==> src/rtl/gpmc_pkg.sv <==
// Shared GPMC definitions: bus width, master state encoding, strobe idle levels.
// No logic; constants and a counter-width helper only.
// No flow control of its own.
package gpmc_pkg;

    localparam int GPMC_AD_WIDTH = 16;

    typedef enum logic [1:0] {
        ST_IDLE = 2'd0,
        ST_ADDR = 2'd1,
        ST_DATA = 2'd2,
        ST_TURN = 2'd3
    } gpmc_state_t;

    localparam logic CSN_IDLE   = 1'b1;
    localparam logic ADVN_IDLE  = 1'b1;
    localparam logic WEIN_IDLE  = 1'b1;
    localparam logic OEN_IDLE   = 1'b1;
    localparam logic AD_OE_IDLE = 1'b0;

    // Bits needed to hold wait counts 0..max_wait (at least one bit).
    function automatic int cnt_width(input int max_wait);
        return (max_wait < 1) ? 1 : $clog2(max_wait + 1);
    endfunction

endpackage

==> src/rtl/gpmc_sync_master_if.sv <==
// Request/response port plus GPMC pad-side signals of the synchronous GPMC master.
// Pure wiring, no latency.
// Request side is valid/ready; the GPMC side has no backpressure.
interface gpmc_sync_master_if
    import gpmc_pkg::*;
#(
    parameter int ADDR_WIDTH = 4
);
    logic                     req_valid;
    logic                     req_ready;
    logic                     req_we;
    logic [ADDR_WIDTH-1:0]    req_addr;
    logic [GPMC_AD_WIDTH-1:0] req_wdata;
    logic                     rsp_valid;
    logic [GPMC_AD_WIDTH-1:0] rsp_rdata;
    logic                     gpmc_clk;
    logic                     gpmc_csn;
    logic                     gpmc_advn;
    logic                     gpmc_wein;
    logic                     gpmc_oen;
    logic [GPMC_AD_WIDTH-1:0] gpmc_ad_out;
    logic                     gpmc_ad_oe;
    logic [GPMC_AD_WIDTH-1:0] gpmc_ad_in;

    modport master (
        input  req_valid, req_we, req_addr, req_wdata, gpmc_ad_in,
        output req_ready, rsp_valid, rsp_rdata, gpmc_clk, gpmc_csn, gpmc_advn,
               gpmc_wein, gpmc_oen, gpmc_ad_out, gpmc_ad_oe
    );

    modport slave (
        output req_valid, req_we, req_addr, req_wdata, gpmc_ad_in,
        input  req_ready, rsp_valid, rsp_rdata, gpmc_clk, gpmc_csn, gpmc_advn,
               gpmc_wein, gpmc_oen, gpmc_ad_out, gpmc_ad_oe
    );

endinterface

==> src/rtl/gpmc_sync_master.sv <==
// Synchronous GPMC initiator: single-beat muxed address/data reads and writes, gpmc_clk = clk/2.
// Latency: accept to rsp_valid is 4+2*WAIT clk; accepts spaced 6+2*WAIT clk.
// req_ready only in IDLE while gpmc_clk is low; one request in flight, no queueing.
module gpmc_sync_master
    import gpmc_pkg::*;
#(
    parameter int ADDR_WIDTH = 4,
    parameter int DATA_WIDTH = 16,
    parameter int RD_WAIT    = 0,
    parameter int WR_WAIT    = 0
) (
    input  logic                clk,
    input  logic                rst_n,
    gpmc_sync_master_if.master  bus
);

    localparam int WAIT_MAX = (RD_WAIT > WR_WAIT) ? RD_WAIT : WR_WAIT;
    localparam int CNT_W    = cnt_width(WAIT_MAX);
    localparam logic [CNT_W-1:0] RD_CNT = CNT_W'(RD_WAIT);
    localparam logic [CNT_W-1:0] WR_CNT = CNT_W'(WR_WAIT);

    gpmc_state_t              state_q, state_d;
    logic                     gclk_q;
    logic [CNT_W-1:0]         cnt_q, cnt_d;
    logic                     we_q, we_d;
    logic [DATA_WIDTH-1:0]    wdata_q, wdata_d;
    logic                     csn_q, csn_d, advn_q, advn_d;
    logic                     wein_q, wein_d, oen_q, oen_d;
    logic                     ad_oe_q, ad_oe_d;
    logic [GPMC_AD_WIDTH-1:0] ad_out_q, ad_out_d;
    logic                     rsp_valid_q, rsp_valid_d;
    logic [DATA_WIDTH-1:0]    rdata_q, rdata_d;
    logic                     rise;
    logic                     req_ready;

    // The next clk edge sets gpmc_clk, so every bus change lands on a rise edge.
    assign rise      = ~gclk_q;
    assign req_ready = (state_q == ST_IDLE) && ~gclk_q;

    always_comb begin
        state_d     = state_q;
        cnt_d       = cnt_q;
        we_d        = we_q;
        wdata_d     = wdata_q;
        csn_d       = csn_q;
        advn_d      = advn_q;
        wein_d      = wein_q;
        oen_d       = oen_q;
        ad_oe_d     = ad_oe_q;
        ad_out_d    = ad_out_q;
        rsp_valid_d = 1'b0;
        rdata_d     = rdata_q;
        case (state_q)
            ST_IDLE: begin
                if (bus.req_valid && req_ready) begin
                    state_d  = ST_ADDR;
                    we_d     = bus.req_we;
                    wdata_d  = DATA_WIDTH'(bus.req_wdata);
                    csn_d    = 1'b0;
                    advn_d   = 1'b0;
                    wein_d   = WEIN_IDLE;
                    oen_d    = OEN_IDLE;
                    ad_oe_d  = 1'b1;
                    ad_out_d = GPMC_AD_WIDTH'(bus.req_addr);
                end
            end
            ST_ADDR: begin
                if (rise) begin
                    state_d = ST_DATA;
                    advn_d  = ADVN_IDLE;
                    if (we_q) begin
                        wein_d   = 1'b0;
                        ad_oe_d  = 1'b1;
                        ad_out_d = GPMC_AD_WIDTH'(wdata_q);
                        cnt_d    = WR_CNT;
                    end else begin
                        oen_d   = 1'b0;
                        ad_oe_d = 1'b0;
                        cnt_d   = RD_CNT;
                    end
                end
            end
            ST_DATA: begin
                if (rise) begin
                    if (cnt_q == '0) begin
                        state_d     = ST_TURN;
                        csn_d       = CSN_IDLE;
                        wein_d      = WEIN_IDLE;
                        oen_d       = OEN_IDLE;
                        ad_oe_d     = AD_OE_IDLE;
                        rsp_valid_d = 1'b1;
                        if (!we_q) rdata_d = DATA_WIDTH'(bus.gpmc_ad_in);
                    end else begin
                        cnt_d = cnt_q - CNT_W'(1);
                    end
                end
            end
            ST_TURN: state_d = ST_IDLE;
            default: state_d = ST_IDLE;
        endcase
    end

    always_ff @(posedge clk or negedge rst_n) begin
        if (!rst_n) begin
            state_q     <= ST_IDLE;
            gclk_q      <= 1'b0;
            cnt_q       <= '0;
            we_q        <= 1'b0;
            wdata_q     <= '0;
            csn_q       <= CSN_IDLE;
            advn_q      <= ADVN_IDLE;
            wein_q      <= WEIN_IDLE;
            oen_q       <= OEN_IDLE;
            ad_oe_q     <= AD_OE_IDLE;
            ad_out_q    <= '0;
            rsp_valid_q <= 1'b0;
            rdata_q     <= '0;
        end else begin
            state_q     <= state_d;
            gclk_q      <= ~gclk_q;
            cnt_q       <= cnt_d;
            we_q        <= we_d;
            wdata_q     <= wdata_d;
            csn_q       <= csn_d;
            advn_q      <= advn_d;
            wein_q      <= wein_d;
            oen_q       <= oen_d;
            ad_oe_q     <= ad_oe_d;
            ad_out_q    <= ad_out_d;
            rsp_valid_q <= rsp_valid_d;
            rdata_q     <= rdata_d;
        end
    end

    assign bus.req_ready   = req_ready;
    assign bus.rsp_valid   = rsp_valid_q;
    assign bus.rsp_rdata   = GPMC_AD_WIDTH'(rdata_q);
    assign bus.gpmc_clk    = gclk_q;
    assign bus.gpmc_csn    = csn_q;
    assign bus.gpmc_advn   = advn_q;
    assign bus.gpmc_wein   = wein_q;
    assign bus.gpmc_oen    = oen_q;
    assign bus.gpmc_ad_out = ad_out_q;
    assign bus.gpmc_ad_oe  = ad_oe_q;

endmodule

==> src/flat_wrapper.sv <==
// flat-port wrapper written by rule: the top's interface ports become plain ports
module gpmc_sync_master_flat import gpmc_pkg::*;
#(
    parameter int ADDR_WIDTH = 4,
    parameter int DATA_WIDTH = 16,
    parameter int RD_WAIT    = 0,
    parameter int WR_WAIT    = 0
)
  (clk, rst_n, bus_req_valid, bus_req_we, bus_req_addr, bus_req_wdata, bus_gpmc_ad_in, bus_req_ready, bus_rsp_valid, bus_rsp_rdata, bus_gpmc_clk, bus_gpmc_csn, bus_gpmc_advn, bus_gpmc_wein, bus_gpmc_oen, bus_gpmc_ad_out, bus_gpmc_ad_oe);
  gpmc_sync_master_if #(.ADDR_WIDTH(ADDR_WIDTH)) bus_i ();
  input  logic clk;
  input  logic rst_n;
  input wire logic [$bits(bus_i.req_valid)-1:0] bus_req_valid;
  input wire logic [$bits(bus_i.req_we)-1:0] bus_req_we;
  input wire logic [$bits(bus_i.req_addr)-1:0] bus_req_addr;
  input wire logic [$bits(bus_i.req_wdata)-1:0] bus_req_wdata;
  input wire logic [$bits(bus_i.gpmc_ad_in)-1:0] bus_gpmc_ad_in;
  output wire logic [$bits(bus_i.req_ready)-1:0] bus_req_ready;
  output wire logic [$bits(bus_i.rsp_valid)-1:0] bus_rsp_valid;
  output wire logic [$bits(bus_i.rsp_rdata)-1:0] bus_rsp_rdata;
  output wire logic [$bits(bus_i.gpmc_clk)-1:0] bus_gpmc_clk;
  output wire logic [$bits(bus_i.gpmc_csn)-1:0] bus_gpmc_csn;
  output wire logic [$bits(bus_i.gpmc_advn)-1:0] bus_gpmc_advn;
  output wire logic [$bits(bus_i.gpmc_wein)-1:0] bus_gpmc_wein;
  output wire logic [$bits(bus_i.gpmc_oen)-1:0] bus_gpmc_oen;
  output wire logic [$bits(bus_i.gpmc_ad_out)-1:0] bus_gpmc_ad_out;
  output wire logic [$bits(bus_i.gpmc_ad_oe)-1:0] bus_gpmc_ad_oe;
  assign bus_i.req_valid = bus_req_valid;
  assign bus_i.req_we = bus_req_we;
  assign bus_i.req_addr = bus_req_addr;
  assign bus_i.req_wdata = bus_req_wdata;
  assign bus_i.gpmc_ad_in = bus_gpmc_ad_in;
  assign bus_req_ready = bus_i.req_ready;
  assign bus_rsp_valid = bus_i.rsp_valid;
  assign bus_rsp_rdata = bus_i.rsp_rdata;
  assign bus_gpmc_clk = bus_i.gpmc_clk;
  assign bus_gpmc_csn = bus_i.gpmc_csn;
  assign bus_gpmc_advn = bus_i.gpmc_advn;
  assign bus_gpmc_wein = bus_i.gpmc_wein;
  assign bus_gpmc_oen = bus_i.gpmc_oen;
  assign bus_gpmc_ad_out = bus_i.gpmc_ad_out;
  assign bus_gpmc_ad_oe = bus_i.gpmc_ad_oe;
  gpmc_sync_master #(.ADDR_WIDTH(ADDR_WIDTH), .DATA_WIDTH(DATA_WIDTH), .RD_WAIT(RD_WAIT), .WR_WAIT(WR_WAIT)) u_core (.clk(clk), .rst_n(rst_n), .bus(bus_i));
endmodule
==> config.mk <==
export PLATFORM = ihp-sg13g2
export DESIGN_NAME = gpmc_sync_master_flat
export DESIGN_NICKNAME = d
export VERILOG_FILES = /design/src/rtl/gpmc_pkg.sv /design/src/rtl/gpmc_sync_master_if.sv /design/src/rtl/gpmc_sync_master.sv /design/src/flat_wrapper.sv
export SDC_FILE = /design/constraint.sdc
export NUM_CORES = 1
export LEC_CHECK = 0
export ABC_AREA = 0
export CELL_PAD_IN_SITES_DETAIL_PLACEMENT = 0
export CELL_PAD_IN_SITES_GLOBAL_PLACEMENT = 1
export CORE_ASPECT_RATIO = 1.2
export CORE_MARGIN = 20
export CORE_UTILIZATION = 29
export DETAILED_ROUTE_END_ITERATION = 7
export DONT_BUFFER_PORTS = 1
export PLACE_DENSITY_LB_ADDON = 0.1
export SLEW_MARGIN = 5
export SYNTH_ARGS = -nofsm -noshare
export SYNTH_HDL_FRONTEND = slang
export SYNTH_SLANG_ARGS = --single-unit
==> constraint.sdc <==
create_clock -name clk -period 1.05 [get_ports clk]
set_clock_uncertainty 0.05 [all_clocks]
set_input_delay 0.2625 -clock clk [delete_from_list [all_inputs] [get_ports clk]]
set_output_delay 0.2625 -clock clk [all_outputs]
set_load 0.02 [all_outputs]
==> ihp-sg13g2_excerpts/config.mk <==
# Excerpt of ihp-sg13g2/config.mk
# The design's config.mk overrides what is set with ?=.
export DONT_USE_CELLS += \
sg13g2_lgcp_1 \
sg13g2_sighold \
sg13g2_slgcp_1 \
sg13g2_dfrbp_2
export IO_PLACER_V ?= Metal2
export IO_PLACER_H ?= Metal3
export MIN_ROUTING_LAYER    ?= Metal2
export MAX_ROUTING_LAYER    ?= Metal5
==> ihp-sg13g2_excerpts/tech.lef <==
# Excerpt of ihp-sg13g2/lef/sg13g2_tech.lef
LAYER Metal2
  TYPE ROUTING ;
  DIRECTION VERTICAL ;
  PITCH 0.48 ;
  WIDTH 0.20 ;
END Metal2
LAYER Metal3
  TYPE ROUTING ;
  DIRECTION HORIZONTAL ;
  PITCH 0.42 ;
  WIDTH 0.20 ;
END Metal3
LAYER Metal4
  TYPE ROUTING ;
  DIRECTION VERTICAL ;
  PITCH 0.48 ;
  WIDTH 0.20 ;
END Metal4
LAYER Metal5
  TYPE ROUTING ;
  DIRECTION HORIZONTAL ;
  PITCH 0.42 ;
  WIDTH 0.20 ;
END Metal5
# Excerpt of ihp-sg13g2/lef/sg13g2_stdcell.lef
SITE CoreSite
  CLASS CORE ;
  SIZE 0.48 BY 3.78 ;
END CoreSite
==> ihp-sg13g2_excerpts/setRC.tcl <==
# Excerpt of ihp-sg13g2/setRC.tcl
# Resistance in kohm and capacitance in pF, per um of wire. Final timing uses extracted values instead.
set_layer_rc -layer Metal2 -resistance 2.53519E-03 -capacitance 1.69121E-04
set_layer_rc -layer Metal3 -resistance 1.54329E-03 -capacitance 1.82832E-04
set_layer_rc -layer Metal4 -resistance 6.31424E-04 -capacitance 1.66454E-04
set_layer_rc -layer Metal5 -resistance 6.84051E-04 -capacitance 8.57431E-05
set_wire_rc -signal -resistance 2.07259E-03 -capacitance 1.73072E-04
set_wire_rc -clock -resistance 2.48603E-03 -capacitance 1.44812E-04
==> ihp-sg13g2_excerpts/cells.lib <==
/* An excerpt, not the whole library; the values are those that the flow read. Cells: for some kinds
   of gate, the type with the most total area after synthesis of run 1. It also covers part of the
   worst setup path after synthesis of run 1. Some of that path's arcs have their delay table, with
   only the index points near the path's slews and loads. Of an arc's conditions, only those that
   set its delay on the path are kept. The other tables are samples, cut to their first index
   points. Everything else is left out. */
/* ihp-sg13g2/lib/sg13g2_stdcell_typ_1p20V_25C.lib */
library (sg13g2_stdcell_typ_1p20V_25C) {
  delay_model : table_lookup;
  capacitive_load_unit (1,pf);
  leakage_power_unit : "1pW";
  time_unit : "1ns";
  voltage_unit : "1V";
  nom_temperature : 25;
  nom_voltage : 1.2;
  operating_conditions (sg13g2_stdcell_typ_1p20V_25C) {
    process : 1;
    temperature : 25;
    voltage : 1.2;
  }
  power_lut_template (POWER_7x7ds1) {
    variable_1 : input_transition_time;
    variable_2 : total_output_net_capacitance;
  }
  lu_table_template (TIMING_DELAY_7x7ds1) {
    variable_1 : input_net_transition;
    variable_2 : total_output_net_capacitance;
  }
  power_lut_template (passive_POWER_7x1ds1) {
    variable_1 : input_transition_time;
  }
  cell (sg13g2_buf_4) {
    area : 14.5152;
    pin (X) {
      direction : "output";
      function : "A";
      timing () {
        related_pin : "A";
        timing_sense : positive_unate;
        timing_type : combinational;
        cell_fall (TIMING_DELAY_7x7ds1) {
          index_1 ("0.0186, 0.0966");
          index_2 ("0.001, 0.0936, 0.156");
          values ( \
            "0.0624446, 0.126646, 0.162059", \
            "0.0998451, 0.165055, 0.200625" \
          );
        }
      }
    }
    pin (A) {
      direction : "input";
      capacitance : 0.00370215;
    }
  }
  cell (sg13g2_buf_8) {
    area : 23.5872;
    cell_leakage_power : 692.69;
    pin (X) {
      direction : "output";
      function : "A";
      timing () {
        related_pin : "A";
        timing_sense : positive_unate;
        timing_type : combinational;
        cell_fall (TIMING_DELAY_7x7ds1) {
          index_1 ("0.0186, 0.0966");
          index_2 ("0.001, 0.1872, 0.312");
          values ( \
            "0.0630408, 0.128584, 0.164302", \
            "0.100198, 0.166951, 0.202729" \
          );
        }
      }
    }
    pin (A) {
      direction : "input";
      capacitance : 0.00856578;
    }
  }
  cell (sg13g2_dfrbpq_1) {
    area : 48.9888;
    cell_leakage_power : 510.516;
    pin (Q) {
      direction : "output";
      function : "IQ";
      timing () {
        related_pin : "CLK";
        timing_sense : non_unate;
        timing_type : rising_edge;
        cell_fall (TIMING_DELAY_7x7ds1) {
          index_1 ("0.0186, 0.0966");
          index_2 ("0.039, 0.0648");
          values ( \
            "0.243731, 0.300859", \
            "0.281603, 0.338701" \
          );
        }
      }
    }
    pin (CLK) {
      direction : "input";
      capacitance : 0.00276968;
      internal_power () {
        rise_power (passive_POWER_7x1ds1) {
          index_1 ("0.0186, 0.0966");
          values ( \
            "0.0110468, 0.0106605" \
          );
        }
      }
    }
    pin (D) {
      direction : "input";
      capacitance : 0.00141962;
    }
    pin (RESET_B) {
      direction : "input";
      capacitance : 0.00508666;
    }
    ff (IQ,IQN) {
      clear : "RESET_B'";
      clocked_on : "CLK";
      next_state : "D";
    }
  }
  cell (sg13g2_mux2_1) {
    area : 18.144;
    cell_leakage_power : 246.339;
    pin (X) {
      direction : "output";
      function : "(!S*A0)+(S*A1)";
      timing () {
        related_pin : "S";
        timing_sense : negative_unate;
        timing_type : combinational;
        when : "(A0 * !A1)";
        cell_rise (TIMING_DELAY_7x7ds1) {
          index_1 ("0.0186, 0.0966");
          index_2 ("0.001, 0.0234");
          values ( \
            "0.115562, 0.184804", \
            "0.148863, 0.218209" \
          );
        }
      }
      internal_power () {
        related_pin : "S";
        rise_power (POWER_7x7ds1) {
          index_1 ("0.0186, 0.0966");
          index_2 ("0.001, 0.0234, 0.039");
          values ( \
            "0.00907677, 0.00945737, 0.00948487", \
            "0.00898543, 0.00934673, 0.00940513" \
          );
        }
      }
    }
    pin (A0) {
      direction : "input";
      capacitance : 0.00278055;
    }
    pin (A1) {
      direction : "input";
      capacitance : 0.00288461;
    }
    pin (S) {
      direction : "input";
      capacitance : 0.00505031;
    }
  }
  cell (sg13g2_nand2_1) {
    area : 7.2576;
    pin (Y) {
      direction : "output";
      function : "!(A*B)";
      timing () {
        related_pin : "B";
        timing_sense : negative_unate;
        timing_type : combinational;
        cell_fall (TIMING_DELAY_7x7ds1) {
          index_1 ("0.0966, 0.174, 0.3294");
          index_2 ("0.001, 0.0234");
          values ( \
            "0.0596944, 0.16506", \
            "0.0739712, 0.196359", \
            "0.0923331, 0.247586" \
          );
        }
      }
    }
    pin (A) {
      direction : "input";
      capacitance : 0.00288593;
    }
    pin (B) {
      direction : "input";
      capacitance : 0.00297812;
    }
  }
  cell (sg13g2_nor3_2) {
    area : 16.3296;
    pin (Y) {
      direction : "output";
      function : "!(A+B+C)";
      timing () {
        related_pin : "C";
        timing_sense : negative_unate;
        timing_type : combinational;
        cell_rise (TIMING_DELAY_7x7ds1) {
          index_1 ("0.0966, 0.174, 0.3294");
          index_2 ("0.001, 0.0468, 0.078");
          values ( \
            "0.0695274, 0.282839, 0.420789", \
            "0.0837911, 0.313448, 0.451341", \
            "0.103388, 0.372808, 0.514885" \
          );
        }
      }
    }
    pin (A) {
      direction : "input";
      capacitance : 0.00575969;
    }
    pin (B) {
      direction : "input";
      capacitance : 0.0057518;
    }
    pin (C) {
      direction : "input";
      capacitance : 0.00557185;
    }
  }
}
Cells and area after synthesis of run 1, for the excerpt's cell types:

Cells by type
* dfrbpq_1: number 58, area 2841.4 um^2
* mux2_1: number 48, area 870.9 um^2
* buf_8: number 5, area 117.9 um^2
* buf_4: number 3, area 43.5 um^2
* nand2_1: number 4, area 29.0 um^2
* nor3_2: number 1, area 16.3 um^2
* other types (16): number 48, area 531.5 um^2
* all cells: number 167, area 4450.6 um^2

Slew, load and delay along the worst setup path after synthesis of run 1:

No wires, ideal clock.

* path type: flip-flop to flip-flop
* clock arrival at the launching flip-flop: 0.0000 ns

Arc by arc
* dfrbpq_1: arc CLK->Q, edges rise->fall, slew at the input 0.0000 ns, fanout 3, load 0.0422 pF, cell delay 0.2417 ns
* nor3_2: arc C->Y, edges fall->rise, slew at the input 0.1345 ns, fanout 2, load 0.0231 pF, cell delay 0.1833 ns
* nand2_1: arc B->Y, edges rise->fall, slew at the input 0.1890 ns, fanout 1, load 0.0036 pF, cell delay 0.0900 ns
* buf_4: arc A->X, edges fall->fall, slew at the input 0.0532 ns, fanout 9, load 0.0484 pF, cell delay 0.1122 ns
* buf_8: arc A->X, edges fall->fall, slew at the input 0.0516 ns, fanout 10, load 0.0482 pF, cell delay 0.0955 ns
* mux2_1: arc S->X, edges fall->rise, slew at the input 0.0344 ns, fanout 1, load 0.0014 pF, cell delay 0.1236 ns

* data arrival time: 0.8462 ns
* data required time: 0.8822 ns
* path slack: 0.0360 ns

==> impl_results.md, run 1 <==
- Crit path DAT: 750 ps
- Synthesis-stage register bit count: 58
- RSZ-0062 raised after global routing: true
- Wl on Metal2: 5286 µm
- Placed Area: 0.004431 mm²
- GRT Overall Usage: 4.781%
- Sequential fraction of the synthesis area: 63.84%
- Switching power: 1898 µW
- Rows: 35
- Clock Power Share: 22.1%
- Area of the multi-input gates: 0.001379 mm²
- Wire per inst: 37.69 µm
- Hold Crit Class: in -> async
- Die width: 153.1 µm
- Initial antenna violation count: 0
- Tcrit/Tclk final: 101.7%
- FF-to-FF Start: u_core.state_q[0]
- Share of cells above drive strength 1: 18.85%
- Endpoints failing hold: 18
- Final WS setup: -17.50 ps
- F_max: 936.8 MHz
- ANT cells: 0
- Core area: 0.01492 mm²
- Crit Path Max Fanout: 2
- Clk buf depth: 2
- Commonest non-fill, non-tap cell in the layout: dfrbpq_1
- Most frequent cells in the layout: 55 x dfrbpq_1, 48 x mux2_1, 40 x dlygate4sd3_1
- TNS Setup: -17.50 ps
- Leakage: 0.6286 µW
- Synthesized net count: 207
- Top-level port count: 80
- Vias per cell: 6.111
- Crit. End Element: output pin
- Residual DRC: 0
- Synthesized area per cell: 26.65 µm²
- Initial Utilization: 29.82%
- Top layer in use: Metal4
- Largest net degree at the start of global routing: 53
- Simple-gate share of the synthesized area: 5.748%
- Worst vdd ir: 8.205 mV
- Mux contribution to synthesized area: 22.26%
- Fillcell total: 903
- Largest family of logic cells by synthesized area: multiplexers
- Remaining Overflow, GRT: 0
- DRT iter0 DRCs: 58
- Final Cell Area: 0.005617 mm²
- Cell Area, Synth: 0.004451 mm²
- Switching share of total power: 22.91%
- IO buf count: 0
- Post-synthesis compound-gate area fraction: 2.770%
- Seq. cell area: 0.002847 mm²
- Final WL: 9197 µm
- Routed wl Metal3: 3845 µm
- Relative slew slack: 85.80%
- Flop pwr share: 63.4%
- Final Max Slew Viols: 0
- Power Internal: 6387 µW
- Final Power: 8285 µW
- Tightest Pin Transition: 356.0 ps
- Reg2reg setup slack: 60 ps
- Failing checks: hold timing, fanout limit, setup timing
- Gpl congestion: 0.5185
- Cts bufs inserted: 17
- Vias: 1,491
- Synthesis Warnings: 1
- Worst-Skew Late Latency: 330 ps
- Vias in the first global route: 1,624
- Worst EP required: 740 ps
- Max-fanout violation count: 2
- Drt pass-1 iters: 4
- Root Driver: buf_4
- CP startpoint: u_core.state_q[1]
- Fin crit period: 1067 ps
- Max-cap violations: 0
- Syn Inst Count: 167
- Die Y-Extent: 175.7 µm
- CP startpoint kind: flop
- Area Overhead vs Synth: 26.21%
- Crit Path Category: reg -> out
- Worst hold slack: -14.47 ps
- Capturing point of the worst reg2reg path: u_core.bus.gpmc_ad_out[1]
- Setup-failing EPs final: 1
- Worst r2r path cells: 5
- Hpwl dp: 6436 µm
- Fin nets: 280
- Die ar.: 0.02690 mm²
- H-Tree Depth: 4
- Num Clock Sinks: 58
- Worst Setup EP: bus_req_ready
- Pwr/cell area: 1475 mW/mm²
- First-pass GRT wire length: 13,350 µm
- Clock-pin transition on the worst setup and hold timing paths: 30 ps
- XOR/XNOR Fraction of Synth Area: 0%
- Status: finished with violations
- TAP cells: 0
- Count of different cell masters after synthesis: 22
- WL Metal4: 65 µm
- ANT nets after route: 0
- Logic pwr share: 14.6%
- CTS tree: done
[cell families (layout without fill, tap and decap cells)]
logic type             count (synthesis)  count (layout)
buffers and inverters                 15              92
DFF                                   58              58
muxes                                 54              54
and+or+nand+nor                       28              28
AOI/OAI and AO/OA                     12              12
[final cells by class]
type                            count  area share [%]
Clock buffer                       17           6.977
Clock inverter                      6          0.5814
Inverter                            6          0.5814
Multi-Input combinational cell     94           24.55
Sequential cell                    58           50.68
Timing Repair Buffer               63           16.63
[worst min-delay path by stage]
stage	cells after the start	startpoint	end
finish	0	rst_n	u_core.bus.gpmc_ad_out[4]
global route	0	rst_n	u_core.bus.gpmc_ad_out[4]
CTS	0	rst_n	u_core.bus.rsp_valid
detailed placement	1	u_core.wdata_q[10]	u_core.wdata_q[10]
global placement	2	u_core.bus.gpmc_wein	u_core.bus.gpmc_wein
floorplan	2	u_core.bus.gpmc_oen	u_core.bus.gpmc_oen
[metal layers]
layer   track usage (%)  up-vias
Metal1                -      776
Metal2            12.39      705
Metal3            7.357       10
Metal5                0        -
Metal4                0        0
[power groups by stage]
stage / clock network [µW] / logic [µW] / registers, µW
2_1_floorplan: 0 / 907 / 5090
3_3_place_gp: 0 / 1010 / 5310
3_5_place_dp: 0 / 1040 / 5330
4_1_cts: 1860 / 1150 / 5300
5_1_grt: 1970 / 1330 / 5360
6_report: 1830 / 1210 / 5250
[stage by stage]
step / std cells / util, % / worst slack (ps) / hold slack (ps)
final: 244 / 37.64 / -17.50 / -14.47
after global routing: 244 / 37.64 / -101.0 / 2.290
after CTS: 227 / 35.65 / -46.33 / 0.5081
after detailed placement: 175 / 29.69 / 1.426 / 259.9
after global placement: 175 / 29.69 / 26.04 / 247.6
after floorplan: 167 / - / 35.95 / 231.2
[flip-flops by register name, summed over array words and instances, names as in the netlist]
name / cells
u_core.bus.gpmc_advn: 1
u_core.bus.gpmc_clk: 1
u_core.bus.gpmc_ad_oe: 1
u_core.bus.gpmc_ad_out: 16
u_core.bus.rsp_valid: 1
u_core.wdata_q: 16
u_core.bus.gpmc_wein: 1
u_core.state_q: 2
u_core.bus.gpmc_oen: 1
u_core.bus.rsp_rdata: 16
u_core.bus.gpmc_csn: 1
u_core.we_q: 1
[timing repair]
| action | 4_1_cts | 5_1_grt |
|---|---|---|
| hold buffers | 25 | 15 |
| setup buffers | 4 | 2 |
| pin swaps | 1 | 2 |
| gates resized for setup | 8 | 8 |
| endpoints found under the setup margin | 10 | 24 |
| hold endpoints to repair | 29 | 23 |
[critical path, cell delays in order, from the launching register on]
cell and delay, ps:
dfrbpq_2 190, nor3_2 110, buf_2 130
[synth_stat cells, drive strengths merged]
cell type,n,area [µm²]
a221oi,1,14.52
o21ai,6,54.43
dfrbpq,58,2841
nand2b,2,18.14
a21oi,1,9.072
nand2,5,39.92
nor2,4,36.29
mux2,54,990.7
or2,1,9.072
nor3,2,25.40
inv,6,32.66
a22oi,3,32.55
a21o,1,12.70
buf,9,206.8
and2,12,108.9
nor2b,2,18.14
(Power assumes the default switching activity.)
==> inputs of run 2 (changes only) <==
--- a/config.mk
+++ b/config.mk
@@ -5,7 +5,6 @@
 export SDC_FILE = /design/constraint.sdc
 export NUM_CORES = 1
 export LEC_CHECK = 0
-export ABC_AREA = 0
 export CELL_PAD_IN_SITES_DETAIL_PLACEMENT = 0
 export CELL_PAD_IN_SITES_GLOBAL_PLACEMENT = 1
 export CORE_ASPECT_RATIO = 1.2
==> constraint.sdc (replaced) <==
create_clock -name clk -period 1.05 [get_ports clk]
set_clock_uncertainty 0.05 [all_clocks]
set_input_delay 0.1575 -clock clk [delete_from_list [all_inputs] [get_ports clk]]
set_output_delay 0.1575 -clock clk [all_outputs]
set_load 0.02 [all_outputs]
==> impl_results.md, run 2 (same netlist as run 1, synthesis figures left out) <==
- ANT cells: 0 (unchanged)
- Wire per inst: 36.56 µm (-3.0%)
- Crit Path Category: reg -> out
- Relative slew slack: 92.34% (+6.5 points)
- Fin nets: 276 (-1.4%)
- Max-fanout violation count: 1 (-1)
- Clock-pin transition on the worst setup and hold timing paths: 30 ps (about the same)
- Post-place setup slack: 1.426 ps (unchanged)
- DRT iter0 DRCs: 34 (-41%)
- Fin crit period: 993.9 ps (-73.59 ps)
- Worst-Skew Late Latency: 330 ps (about the same)
- Die width: 153.1 µm (unchanged)
- Crit Path Max Fanout: 6 (+4)
- Worst hold slack: -121.3 ps (-106.8 ps)
- Vias: 1,473 (-1.2%)
- Crit path DAT: 790 ps (+40 ps)
- Status: finished with violations
- Crit. End Element: output pin
- Failing checks: hold timing, fanout limit
- Die Y-Extent: 175.7 µm (unchanged)
- TAP cells: 0 (unchanged)
- Hold Crit Class: in -> async
- Initial antenna violation count: 0 (unchanged)
- Commonest non-fill, non-tap cell in the layout: dfrbpq_1
- IO buf count: 0 (unchanged)
- Worst EP required: 840 ps (+100 ps)
- GRT Overall Usage: 4.744% (-0.037 points)
- H-Tree Depth: 4 (unchanged)
- F_max: 1006 MHz (+7.4%)
- ANT nets after route: 0 (unchanged)
- Clk buf depth: 2 (unchanged)
- Remaining Overflow, GRT: 0 (unchanged)
- CP startpoint kind: flop
- Setup-failing EPs final: 0 (-1)
- CTS tree: done
- Vias in the first global route: 1,655 (+1.9%)
- Largest net degree at the start of global routing: 59 (+11%)
- Final core utilization: 37.08% (-0.56 points)
- Area Overhead vs Synth: 24.34%
- Residual DRC: 0 (unchanged)
- Initial Utilization: 29.82% (unchanged)
- Hpwl dp: 6436 µm (unchanged)
- Tightest Pin Transition: 192.2 ps (-163.9 ps)
- Vias per cell: 6.138 (+0.44%)
- Pwr/cell area: 1487 mW/mm² (+0.80%)
- Top-level port count: 80 (unchanged)
- Core area: 0.01492 mm² (unchanged)
- Worst vdd ir: 15.58 mV (+90%)
- Root Driver: buf_4
- Max-cap violations: 0 (unchanged)
- Final WL: 8774 µm (-4.6%)
- Leakage: 0.6323 µW (+0.59%)
- Die ar.: 0.02690 mm² (unchanged)
- Tcrit/Tclk final: 94.66% (-7.0 points)
- Most frequent cells in the layout: 55 x dfrbpq_1, 48 x mux2_1, 38 x dlygate4sd3_1
- Gpl congestion: 0.5185 (unchanged)
- Drt pass-1 iters: 4 (unchanged)
- Final Max Slew Viols: 0 (unchanged)
- First-pass GRT wire length: 13,400 µm (+0.38%)
- Num Clock Sinks: 58 (unchanged)
- Rows: 35 (unchanged)
- Endpoints failing hold: 58 (+40)
- RSZ-0062 raised after global routing: true
- Final WS setup: 56.09 ps (+73.59 ps)
- Cts bufs inserted: 17 (unchanged)
- Share of cells above drive strength 1: 17.50% (-1.4 points)
[run 2: cell count changes in the layout (fill, tap and decap cells not counted), sizes merged]
cell and change:
buf -2, dlygate4sd3 -2
[run 2: where the power goes]
| part | switching (µW) | internal (µW) | total, µW |
|---|---|---|---|
| clock | 657 | 1160 | 1820 |
| combinational | 373 | 758 | 1130 |
| sequential | 840 | 4440 | 5280 |
[run 2: worst paths after layout]
kind	startpoint	endpoint	slack, ps	cells after the start
worst max-delay path	u_core.state_q[0]	bus_req_ready	60	2
worst min-delay path	rst_n	u_core.bus.gpmc_oen	-120	0
worst max register to register	u_core.state_q[0]	u_core.wdata_q[2]	60	5
worst min register to register	u_core.wdata_q[12]	u_core.wdata_q[12]	270	1
max in group asynchronous	rst_n	u_core.wdata_q[7]	1020	0
min in group clk	bus_req_valid	u_core.bus.gpmc_csn	30	3
[run 2: critical path, stage by stage, from the launching register on]
cell	delay [ps]
dfrbpq_2	210
nor3_2	120
buf_2	130
[run 2: cell type report]
type / count / area (µm²)
inverters: 6 / 32.66
multi-input cells: 94 / 1379
clock buffers: 17 / 391.9
repair buffers: 59 / 851.0
clock inverters: 6 / 32.66
fillers: 905 / 9390
flip-flops and latches: 58 / 2847
[run 2: metrics by stage]
step,instances,TNS (ps),total power (µW),instance area [µm²]
floorplan,167,0,5998,4451
global placement,175,0,6318,4431
detailed placement,175,0,6367,4431
CTS,235,0,8315,5469
global route,240,-70.03,8608,5534
finish,240,0,8228,5534
[run 2: timing repair]
item / in CTS / in global routing
pin swaps: 0 / 2
hold buffers: 37 / 1
setup endpoints to repair: 10 / 21
hold endpoints to repair: 99 / 59
gates cloned: 0 / 0
setup buffers: 0 / 4
resized for setup: 5 / 4
[run 2: routing by layer]
metal	routed length (µm)	part of all wire, %	GRT usage [%]
Metal5	0	0	0
Metal2	5045	57	12.27
Metal4	27	0.31	0
Metal3	3701	42	7.318
==> inputs of run 3 (changes only) <==
--- a/config.mk
+++ b/config.mk
@@ -12,7 +12,7 @@
 export CORE_UTILIZATION = 29
 export DETAILED_ROUTE_END_ITERATION = 7
 export DONT_BUFFER_PORTS = 1
-export PLACE_DENSITY_LB_ADDON = 0.1
+export PLACE_DENSITY = 0.51
 export SLEW_MARGIN = 5
 export SYNTH_ARGS = -nofsm -noshare
 export SYNTH_HDL_FRONTEND = slang
==> impl_results.md, run 3 (same netlist as run 1, synthesis figures left out) <==
- Routed wl Metal3: 3185 µm (-14%)
- Crit-path cells: buf_8, nor3_2, buf_2
- Wl on Metal2: 5643 µm (+12%)
- Largest net degree at the start of global routing: 59 (unchanged)
- Final WL: 8879 µm (+1.2%)
- Layout Cells excl Fill: 240 (unchanged)
- Crit path DAT: 830 ps (+40 ps)
- Rows: 35 (unchanged)
- Crit. End Element: output pin
- F_max: 968.2 MHz (-3.8%)
- Vias in the first global route: 1,626 (-1.8%)
- Area Overhead vs Synth: 25.56%
- Worst vdd ir: 12.74 mV (-18%)
- Placed Cells: 180 (+2.9%)
- Core area: 0.01492 mm² (unchanged)
- Vias: 1,466 (-0.48%)
- Initial Utilization: 29.82% (unchanged)
- Clk buf depth: 2 (unchanged)
- Die Y-Extent: 175.7 µm (unchanged)
- Setup-failing EPs final: 0 (unchanged)
- Die width: 153.1 µm (unchanged)
- Crit Path Category: reg -> out
- CP max stage delay: 200 ps (about the same)
- Reg2reg setup slack: 60 ps (about the same)
- Top-level port count: 80 (unchanged)
- Hpwl dp: 6589 µm (+2.4%)
- Worst EP required: 840 ps (about the same)
- Tightest Pin Transition: 186.4 ps (-5.788 ps)
- First-pass GRT wire length: 13,240 µm (-1.2%)
- Initial antenna violation count: 0 (unchanged)
- Pwr/cell area: 1483 mW/mm² (-0.26%)
- Endpoints failing hold: 58 (unchanged)
- Vias per cell: 6.108 (-0.48%)
- H-Tree Depth: 4 (unchanged)
- Die ar.: 0.02690 mm² (unchanged)
- CTS tree: done
- DRT iter0 DRCs: 28 (-18%)
- IO buf count: 0 (unchanged)
- CP max stage cell: dfrbpq_2
- Crit Path Max Fanout: 4 (-2)
- Commonest non-fill, non-tap cell in the layout: dfrbpq_1
- Tcrit/Tclk final: 98.37% (+3.7 points)
- RSZ-0062 raised after global routing: true
- Worst hold slack: -113.0 ps (+8.313 ps)
- GRT Overall Usage: 4.744% (unchanged)
- ANT nets after route: 0 (unchanged)
- Hold Crit Class: in -> async
- Max-fanout violation count: 1 (unchanged)
- Fin nets: 276 (unchanged)
- Gpl congestion: 0.4961 (-4.3%)
- Remaining Overflow, GRT: 0 (unchanged)
- CP startpoint kind: flop
- Wire per inst: 37.00 µm (+1.2%)
- Failing checks: hold timing, fanout limit
- Relative slew slack: 92.57% (+0.23 points)
- Residual DRC: 0 (unchanged)
- Most frequent cells in the layout: 56 x dfrbpq_1, 48 x mux2_1, 37 x dlygate4sd3_1
- Clock-pin transition on the worst setup and hold timing paths: 30 ps (about the same)
- ANT cells: 0 (unchanged)
- Drt pass-1 iters: 4 (unchanged)
- Cts bufs inserted: 17 (unchanged)
- Leakage: 0.6330 µW (+0.12%)
- Max-cap violations: 0 (unchanged)
- TAP cells: 0 (unchanged)
- Worst-Skew Late Latency: 330 ps (about the same)
- Num Clock Sinks: 58 (unchanged)
- Status: finished with violations
- Fin crit period: 1033 ps (+38.95 ps)
- Final Max Slew Viols: 0 (unchanged)
- Share of cells above drive strength 1: 18.33% (+0.83 points)
- Root Driver: buf_4
- Final WS setup: 17.14 ps (-38.95 ps)
- Setup bufs post-CTS: 0 (unchanged)
- Fillcell total: 896 (-0.99%)
- Post-place setup slack: 24.14 ps (+22.72 ps)
- Final core utilization: 37.45% (+0.36 points)
- WL Metal4: 50 µm (+85%)
-- run 3: final cells by class --
class / instances / area, µm² / share of cell area [%]
inverters: 6 / 32.66 / 0.5844
repair buffers: 59 / 910.8 / 16.30
multi-input cells: 94 / 1375 / 24.61
clock inverters: 6 / 32.66 / 0.5844
flip-flops and latches: 58 / 2845 / 50.91
clock buffers: 17 / 391.9 / 7.013
-- run 3: path summary, 6_finish.rpt --
check	startpoint	end	cells after the start
worst max-delay path	u_core.state_q[0]	bus_req_ready	3
worst min-delay path	rst_n	u_core.bus.rsp_rdata[3]	0
worst max register to register	u_core.state_q[0]	u_core.bus.gpmc_ad_out[0]	4
worst min register to register	u_core.wdata_q[6]	u_core.wdata_q[6]	1
max in group asynchronous	rst_n	u_core.wdata_q[6]	0
min in group clk	bus_req_addr[0]	u_core.bus.gpmc_ad_out[0]	2
-- run 3: critical path: cells and delay by family (launching register included) --
| kind | cells | cell delay [ps] |
|---|---|---|
| buffers and inverters | 2 | 210 |
| flip-flops | 1 | 200 |
| AND/OR/NAND/NOR | 1 | 90 |
-- run 3: power by group --
part	total (µW)	switching, µW	internal, µW
registers	5270	834	4430
clock network	1800	642	1160
logic	1220	400	816
-- run 3: repair_timing --
action / in CTS / in global routing
setup endpoints to repair: 2 / 10
gates resized for setup: 7 / 4
hold buffers: 34 / 3
pin swaps: 1 / 0
cloned: 0 / 0
hold endpoints to repair: 96 / 61
-- run 3: metrics by stage --
step / setup TNS [ps] / power (µW) / instance area [µm²]
2_1_floorplan: 0 / 5998 / 4451
3_3_place_gp: 0 / 6364 / 4520
3_5_place_dp: 0 / 6435 / 4520
4_1_cts: -4.348 / 8393 / 5528
5_1_grt: -38.17 / 8667 / 5588
6_report: 0 / 8287 / 5588
-- run 3: metal layers --
layer,global-route usage [%],vias up,part of all wire [%]
Metal4,0,0,0.56
Metal2,13.45,686,64
Metal1,-,764,-
Metal5,0,-,0
Metal3,6.427,16,36
